===== config.mk =====
export PLATFORM = ihp-sg13g2
export DESIGN_NAME = hc165_piso_flat
export DESIGN_NICKNAME = d
export VERILOG_FILES = /design/src/rtl/hc165_piso_if.sv /design/src/rtl/hc165_piso.sv /design/src/flat_wrapper.sv
export SDC_FILE = /design/constraint.sdc
export NUM_CORES = 1
export LEC_CHECK = 0
export BUFFER_PORTS_ARGS = -buffer_cell sg13g2_buf_4
export CAP_MARGIN = 40
export CORE_AREA = 18 18 81 84
export CTS_BUF_LIST = sg13g2_buf_16
export CTS_CLUSTER_SIZE = 7
export DETAILED_ROUTE_END_ITERATION = 10
export DIE_AREA = 0 0 99 102
export GPL_TIMING_DRIVEN = 0
export MAX_ROUTING_LAYER = Metal4
export PLACE_DENSITY = 0.66
export SLEW_MARGIN = 15
export SYNTH_ARGS = -nofsm -noshare
export SYNTH_HDL_FRONTEND = slang
export SYNTH_SLANG_ARGS = --single-unit

===== constraint.sdc =====
create_clock -name CP -period 1.3 [get_ports CP]
set_clock_uncertainty 0.05 [all_clocks]
set_input_delay 0.26 -clock CP [delete_from_list [all_inputs] [get_ports CP]]
set_output_delay 0.26 -clock CP [all_outputs]
set_load 0.01 [all_outputs]

===== src/rtl/hc165_piso_if.sv =====
`default_nettype none
// ============================================================================
//  Module   : hc165_piso_if
//  Brief    : Load/shift controls, parallel data and status bus of hc165_piso.
//  Revision : 1.0
// ============================================================================
interface hc165_piso_if #(
    parameter int WIDTH = 8
);
    localparam int CW = $clog2(WIDTH + 1);

    logic             PL_n;
    logic             CE_n;
    logic             DS;
    logic [WIDTH-1:0] D;
    logic [WIDTH-1:0] Q;
    logic             Q7;
    logic             Q7_n;
    logic [CW-1:0]    CNT;
    logic             BUSY;
    logic             LAST;

    modport master (
        output PL_n, CE_n, DS, D,
        input  Q, Q7, Q7_n, CNT, BUSY, LAST
    );

    modport slave (
        input  PL_n, CE_n, DS, D,
        output Q, Q7, Q7_n, CNT, BUSY, LAST
    );
endinterface
`default_nettype wire


===== src/rtl/hc165_piso.sv =====
`default_nettype none
// ============================================================================
//  Module   : hc165_piso
//  Brief    : 74HC165-style PISO shift register with frame bit counter/flags.
//  Revision : 1.0
// ============================================================================
module hc165_piso #(
    parameter int  WIDTH = 8,
    localparam int CW    = $clog2(WIDTH + 1)
) (
    input  wire logic      CP,
    input  wire logic      MR_n,
    hc165_piso_if.slave    bus
);
    localparam logic [CW-1:0] C_CNT_FULL = CW'(WIDTH);
    localparam logic [CW-1:0] C_CNT_ONE  = CW'(1);

    logic [WIDTH-1:0] r_q;
    logic [CW-1:0]    r_cnt;

    // Priority: reset, then load, then shift; load ignores CE_n entirely.
    always_ff @(posedge CP) begin
        if (!MR_n) begin
            r_q   <= '0;
            r_cnt <= '0;
        end else if (!bus.PL_n) begin
            r_q   <= bus.D;
            r_cnt <= C_CNT_FULL;
        end else if (!bus.CE_n) begin
            r_q <= {r_q[WIDTH-2:0], bus.DS};
            // Counter saturates at zero so cascade shifting never re-arms BUSY.
            if (r_cnt != '0) begin
                r_cnt <= r_cnt - C_CNT_ONE;
            end
        end
    end

    assign bus.Q    = r_q;
    assign bus.Q7   = r_q[WIDTH-1];
    assign bus.Q7_n = ~r_q[WIDTH-1];
    assign bus.CNT  = r_cnt;
    assign bus.BUSY = (r_cnt != '0);
    assign bus.LAST = (r_cnt == C_CNT_ONE);
endmodule
`default_nettype wire


===== src/flat_wrapper.sv =====
// flat-port wrapper written by rule: the top's interface ports become plain ports
module hc165_piso_flat 
#(
    parameter int  WIDTH = 8,
    localparam int CW    = $clog2(WIDTH + 1)
)
  (CP, MR_n, bus_PL_n, bus_CE_n, bus_DS, bus_D, bus_Q, bus_Q7, bus_Q7_n, bus_CNT, bus_BUSY, bus_LAST);
  hc165_piso_if #(.WIDTH(WIDTH)) bus_i ();
  input  wire logic CP;
  input  wire logic MR_n;
  input wire logic [$bits(bus_i.PL_n)-1:0] bus_PL_n;
  input wire logic [$bits(bus_i.CE_n)-1:0] bus_CE_n;
  input wire logic [$bits(bus_i.DS)-1:0] bus_DS;
  input wire logic [$bits(bus_i.D)-1:0] bus_D;
  output wire logic [$bits(bus_i.Q)-1:0] bus_Q;
  output wire logic [$bits(bus_i.Q7)-1:0] bus_Q7;
  output wire logic [$bits(bus_i.Q7_n)-1:0] bus_Q7_n;
  output wire logic [$bits(bus_i.CNT)-1:0] bus_CNT;
  output wire logic [$bits(bus_i.BUSY)-1:0] bus_BUSY;
  output wire logic [$bits(bus_i.LAST)-1:0] bus_LAST;
  assign bus_i.PL_n = bus_PL_n;
  assign bus_i.CE_n = bus_CE_n;
  assign bus_i.DS = bus_DS;
  assign bus_i.D = bus_D;
  assign bus_Q = bus_i.Q;
  assign bus_Q7 = bus_i.Q7;
  assign bus_Q7_n = bus_i.Q7_n;
  assign bus_CNT = bus_i.CNT;
  assign bus_BUSY = bus_i.BUSY;
  assign bus_LAST = bus_i.LAST;
  hc165_piso #(.WIDTH(WIDTH)) u_core (.CP(CP), .MR_n(MR_n), .bus(bus_i));
endmodule

# Word level (Yosys, flattened, before mapping)
# Cells that the tools add are included.
# word_totals
output_inout_bits,16
regBits,12
elab_cells,18
input_bits,13
# op_classes
eq_ne,3
n_reduce_logical,4
muxes,5
bitwise_logic,2
add_sub_neg,1
# op_table
cell,n
$mux 8,2
$mux 4,3
$reduce_and 2->1,3
$eq 4x1->1 const B,1
$reduce_bool 4->1,1
$sub 4x1->4 const B,1
$ne 2x1->1 const B,1
$ne 2x2->1 const B,1
$not 1->1,2

# Logic depth before layout (Yosys ltp)
# Gate-level depths: netlist (run 1).
# depth
ltp_word,4
ltp_mapped,5
mapped_depth_nobuf,3

# Worst setup path before layout (run 1)
# No wires, ideal clock.
# synth_timing
path_kind,reg-to-output
from,register u_core.r_cnt[1] (netlist: u_core.bus.CNT[1])
to,output bus_LAST
path_slack_ps,504
path_stages_with_launch,3
arrival_ps,486
cell_sequence,dfrbpq_1 > nor3_2 > and2_1
# synth_via
elab_chain_cells,1
# synth_lines
item,line,text
from (decl),hc165_piso.sv:19,logic [CW-1:0] r_cnt;
from (signal assigned),hc165_piso.sv:33,r_cnt <= r_cnt - C_CNT_ONE;
$eq 4x1->1,hc165_piso.sv:43,assign bus.LAST = (r_cnt == C_CNT_ONE);
to (decl),flat_wrapper.sv:20,output wire logic [$bits(bus_i.LAST)-1:0] bus_LAST;
# Every way passes these cells.

# Worst setup path in the final report (run 1)
# layout_timing
from,input bus_CE_n
to,register u_core.r_q[6] (netlist: u_core.bus.Q[6])
# layout_via
elab_chain_cells,1
# layout_lines
item,line,text
from (decl),flat_wrapper.sv:12,input wire logic [$bits(bus_i.CE_n)-1:0] bus_CE_n;
$ne 2x2->1 (no source line),n/a,
to (signal assigned),hc165_piso.sv:27,r_q <= bus.D;
to (signal assigned),hc165_piso.sv:30,"r_q <= {r_q[WIDTH-2:0], bus.DS};"
to (decl),hc165_piso.sv:18,logic [WIDTH-1:0] r_q;
# Every way passes these cells.
# A chain may end at the register's enable or synchronous reset.

==> flow_summary.toml, run 1 <==
[detailed_routing]
vias = 582
drt_pass1_iterations = 4
post_drt_wl_per_cell_um = 22.85
viasPerCell = 4.974
totalWireLength_um = 2674
route.metal3.wl_um = 1049
ant_nets = 0
drtIter0Drc = 27
drc_errors = 0
wl_metal2_um = 1610
wl_metal4_um = 14

[setup_path]
cp_cell_sequence = "buf_4 > buf_16 > buf_1 > buf_8 > buf_1 > nor2b_2 > a21oi_1 > a21oi_1"
cp_max_fo = 8
reg2reg_slack_ns = 0.52
timing.rr.end = "u_core.bus.CNT[0]"
cp-start-kind = "primary input"
r2r_start = "u_core.bus.CNT[0]"
r2r_cells = 3
critical_path_class = "primary input to flop"
required_ns = 1.24
cp_num_buf_inv = 5
cp_slowest_cell = "buf_1"
slowest_delay_ns = 0.19
arrival_ns = 1.13
crit_family = "buffers and inverters"
worstSetupEndpointType = "flop"

[sta]
hold_viol = 0
timing.final.max_slew_violations = 0
tns_ns = 0
drv_fanout = 0
period_needed_ns = 1.185
tightest_slew_ns = 0.2082
rsz0062_at_grt = "false"
finalCritPeriodShare = 0.9118
fmax_mhz = 843.6
finalSetupViolations = 0
relSlewSlack = 0.9170

[cells_and_area]
fillers = 256
fin_nets = 132
synthToLayoutAreaGrowth_pct = 51.10
utilization = 0.4643
diodes = 0
fin_area_um2 = 1862
drive_gt1_frac = 0.3419
final_cells = 117

[global_routing]
grt_first_pass_wirelength_um = 4363
grt_antenna_before_repair = 0
first_global_vias = 663
gr-total-overflow = 0
track_usage = 0.05846
grt_max_degree = 9

[logic_synthesis]
synth_warnings = 1
syn-cell-area_um2 = 1232
yosysSeqAreaShare = 0.4772
avgSynthCellArea_um2 = 17.11
synth_area_leaders = "dfrbpq_1 48%, a21oi_1 13%, o21ai_1 7.4%"
ys.flop_type = "dfrbpq_1"
yosysTopAreaCell = "dfrbpq_1"
synth_commonest_cells = "17 x a21oi_1, 12 x dfrbpq_1, 10 x o21ai_1"
synth_top_area_share = 0.4772
yosysUniqueCellTypes = 22
yosysMostFrequentCell = "a21oi_1"
synth-seq-cells = 12
syn_inst = 72

[clock_network]
cts_hold_buf = 0
clk_pin_slew_ns = 0.02
cts_made_buffers = 3
cts_tree = "done"
cts_setup_buffers = 0
cts_max_level = 1
ctsResizeCount = 0
cts_sinks = 12
cts_buffer_depth = 2
clock-root-buffer = "buf_16"
clkLatencyLatePin_ns = 0.12

[status]
status = "finished, final reports clean"

[placement]
placed_cells = 114
place.gp.congestion = 0.6199
dpl.hpwl_um = 2148
portBuffers = 26
dpl-instance-area_um2 = 1725

[die]
io_pins = 29
die_h_um = 102
initial_core_util = 0.3072
core_um2 = 4010
num_rows = 17
fp.dieW_um = 99
dieArea_um2 = 10100
nWellTaps = 0

[min_path]
hp-start = "MR_n"
hold-path-cell-count = 3
hp-class = "primary input to flop"
worstHoldEndpoint = "u_core.bus.Q[2]"

[power]
ir_drop_uv = 5209
leakage_nw = 146.3
pwr_density_cell_nw_per_um2 = 598.5
finalPower_mw = 1.114

[job]
maxCapViolCount = 0
-- worst max-delay path by stage --
stage / from / to / depth (start not counted)
after global routing: bus_CE_n / u_core.bus.Q[6] / 8
after global placement: u_core.bus.CNT[1] / bus_LAST / 3
final: bus_CE_n / u_core.bus.Q[6] / 8
after floorplan: u_core.bus.CNT[1] / bus_LAST / 2
after CTS: bus_CE_n / u_core.bus.Q[6] / 8
after detailed placement: bus_CE_n / u_core.bus.Q[6] / 8
-- flip-flops by register name, summed over array words and instances, names as in the netlist --
| name | flops |
|---|---|
| u_core.bus.Q | 8 |
| u_core.bus.CNT | 4 |
-- tightest hold or removal path, delay by kind of cell --
kind	cells	cell delay [ns]
buf+inv	1	0.07
compound gates	2	0.07
-- report_power, final --
part,switching [mW],total (mW),internal [mW]
combinational,0.0537,0.134,0.0800
sequential,0.0129,0.538,0.525
clock,0.107,0.443,0.336
total,0.174,1.11,0.940
-- stage by stage --
step	worst slack, ns	hold WS (ns)
floorplan	0.5035	0.2899
global placement	0.4234	0.2850
detailed placement	0.01896	0.2879
CTS	0.1110	0.2523
global route	0.05599	0.2785
finish	0.1146	0.2612
-- metal layers --
metal	vias up	global-route usage	share of wire
Metal3	4	0.05909	0.39
Metal2	242	0.1161	0.60
Metal5	-	-	0
Metal1	336	-	-
Metal4	0	0	0.0052
-- kinds of logic (layout without fill, tap and decap cells) --
group           count (synthesis)  after routing  synth area share
compound gates                 28             28            0.2106
simple gates                   23             23            0.1973
flops                          12             12            0.4772
buf+inv                         8             42            0.1090
other cells                     1             12          0.005891
-- cell usage in the layout, fill, tap and decap left out, drive strengths merged, types with 2 or more instances in the layout --
| master | instances |
|---|---|
| nor2b | 9 |
| o21ai | 10 |
| and2 | 2 |
| tiehi | 12 |
| inv | 2 |
| a21oi | 18 |
| buf | 40 |
| nor3 | 2 |
| dfrbpq | 12 |
| nand2 | 3 |
| nand2b | 2 |
-- layout make-up --
class	count	area (um2)	share of cell area
Clock buffer	3	136.1	0.07310
Tie cell	12	87.09	0.04678
Timing Repair Buffer	31	413.7	0.2222
Sequential cell	12	587.9	0.3158
Buffer	6	123.4	0.06628
Inverter	2	10.89	0.005848
Multi-Input combinational cell	51	502.6	0.2700
Power figures use the tool's default switching activity.
==> run 2, diff against run 1 <==
- GPL_TIMING_DRIVEN: 0 -> not set
- clock period: 1.3 -> 1.2 ns (I/O delays scaled with it)
==> run 2 against run 1 <==
Power grew 6.9%. Utilization shrank 2.2 points. Setup slack gained 0.097 ns. Sequential power grew 8.2%. Sequential cell count is the same. Routed wire length shrank 13%. Global-route usage shrank 0.95 points. Combinational power shrank 4%. Count of clock-buffer cells in the layout is the same. Final cell count shrank 2.6%. Critical endpoint is now bus_LAST. Highest routed layer is now Metal3.
==> flow_summary.toml, run 2 (same netlist as run 1, synthesis figures left out) <==
[setup_path]
required_ns = 0.91
arrival_ns = 0.70
timing.rr.end = "u_core.bus.CNT[1]"
slowest_delay_ns = 0.23
cp_max_fo = 6
crit_family = "simple AND/OR/NAND/NOR gates"
r2r_start = "u_core.bus.CNT[0]"
worstSetupEndpointType = "primary output"
critical_path_class = "flop to primary output"
cp_num_buf_inv = 1
reg2reg_slack_ns = 0.42
r2r_cells = 3
cp_num_cells = 3
cp-start-kind = "flop"
cp_slowest_cell = "dfrbpq_1"
cp_cell_sequence = "nor3_2 > and2_1 > buf_4"

[cells_and_area]
fin_nets = 129
layout_commonest_cell = "buf_4"
fillers = 259
final_cell_mix = "28 x buf_4, 17 x a21oi_1, 12 x dfrbpq_1, 12 x tiehi, 10 x o21ai_1"
synthToLayoutAreaGrowth_pct = 44.04
diodes = 0
largest_register_ff_count = 8
drive_gt1_frac = 0.3246
seq_area_um2 = 587.9
multi_input_area_um2 = 502.6

[clock_network]
cts_made_buffers = 3
clk_pin_slew_ns = 0.02
cts_max_level = 1
clkLatencyLatePin_ns = 0.12
cts_sinks = 12
cts_buffer_depth = 2
cts_tree = "done"
cts_hold_buf = 0
cts_setup_buffers = 0
clock-root-buffer = "buf_16"
ctsResizeCount = 0

[global_routing]
grt_antenna_before_repair = 0
first_global_vias = 596
gr-total-overflow = 0
track_usage = 0.04896
grt_first_pass_wirelength_um = 3816
grt_max_degree = 9

[placement]
place.gp.congestion = 0.6093
dpl.hpwl_um = 1963
portBuffers = 28
dp_slack_ns = 0.3024

[sta]
timing.final.max_slew_violations = 0
hold_viol = 0
fmax_mhz = 1011
relSlewSlack = 0.9393
drv_fanout = 0
tns_ns = 0
hold_slack_ns = 0.2406
finalSetupViolations = 0
finalCritPeriodShare = 0.8239
rsz0062_at_grt = "false"
tightest_slew_ns = 0.1523
setup_ws_ns = 0.2113
period_needed_ns = 0.9887

[die]
nWellTaps = 0
initial_core_util = 0.3072
dieArea_um2 = 10100
num_rows = 17
fp.dieW_um = 99
io_pins = 29
core_um2 = 4010
die_h_um = 102

[detailed_routing]
drt_pass1_iterations = 2
drc_errors = 0
vias = 551
post_drt_wl_per_cell_um = 20.39
drtIter0Drc = 9
ant_nets = 0
totalWireLength_um = 2324
viasPerCell = 4.833

[power]
clkPwrFrac = 0.403
p_sw_frac = 0.1542
internal_power_mw = 1.007
pwr_density_cell_nw_per_um2 = 671.1
pwr-share-comb = 0.108
ir_drop_uv = 11040
power_switching_mw = 0.1836
p_seq_frac = 0.489
leakage_nw = 150.8

[min_path]
hp-start = "MR_n"
hp-class = "primary input to flop"
hold-path-cell-count = 2
worstHoldEndpoint = "u_core.bus.CNT[3]"

[status]
status = "finished, final reports clean"

[job]
maxCapViolCount = 0
-- run 2: cell count changes in the layout (fill, tap and decap cells not counted), sizes merged --
cell	change
buf	-3
-- run 2: worst max path at each step --
stage                 startpoint               to  slack (ns)
3_3_place_gp            bus_PL_n  u_core.bus.Q[5]        0.32
5_1_grt        u_core.bus.CNT[1]         bus_LAST        0.16
4_1_cts        u_core.bus.CNT[1]         bus_LAST        0.20
3_5_place_dp            bus_PL_n  u_core.bus.Q[4]        0.30
2_1_floorplan  u_core.bus.CNT[1]         bus_LAST        0.42
6_report       u_core.bus.CNT[1]         bus_LAST        0.21
-- run 2: final cells by class --
class | instances | area share
Sequential cell | 12 | 0.3313
Multi-Input combinational cell | 51 | 0.2832
Timing Repair Buffer | 34 | 0.2536
Clock buffer | 3 | 0.07669
Tie cell | 12 | 0.04908
Inverter | 2 | 0.006135
-- run 2: power groups by stage --
stage                     clock network, mW  logic, mW  registers, mW
after CTS                             0.486      0.130          0.583
after floorplan                           0     0.0699          0.587
after global placement                    0      0.129          0.585
after global routing                  0.500      0.141          0.585
after detailed placement                  0      0.130          0.586
final                                 0.480      0.128          0.582
-- run 2: per-stage QoR --
stage / total power [mW] / instance area [um2] / util / std cells
final: 1.191 / 1774 / 0.4425 / 114
after global routing: 1.227 / 1774 / 0.4425 / 114
after CTS: 1.199 / 1774 / 0.4425 / 114
after detailed placement: 0.7168 / 1638 / 0.4086 / 111
after global placement: 0.7139 / 1638 / 0.4086 / 111
after floorplan: 0.6570 / 1312 / - / 83
-- run 2: worst reg2reg max path, stage delays in order, from the launching register on --
cell      delay (ns)
dfrbpq_1        0.24
or2_1           0.16
or3_1           0.14
a21oi_2         0.06
-- run 2: metal layers --
layer / global-route usage / vias up / routed length, um
Metal5: - / - / 0
Metal4: 0 / 0 / 0
Metal3: 0.05240 / 0 / 936
Metal2: 0.09356 / 223 / 1388
Metal1: - / 328 / -
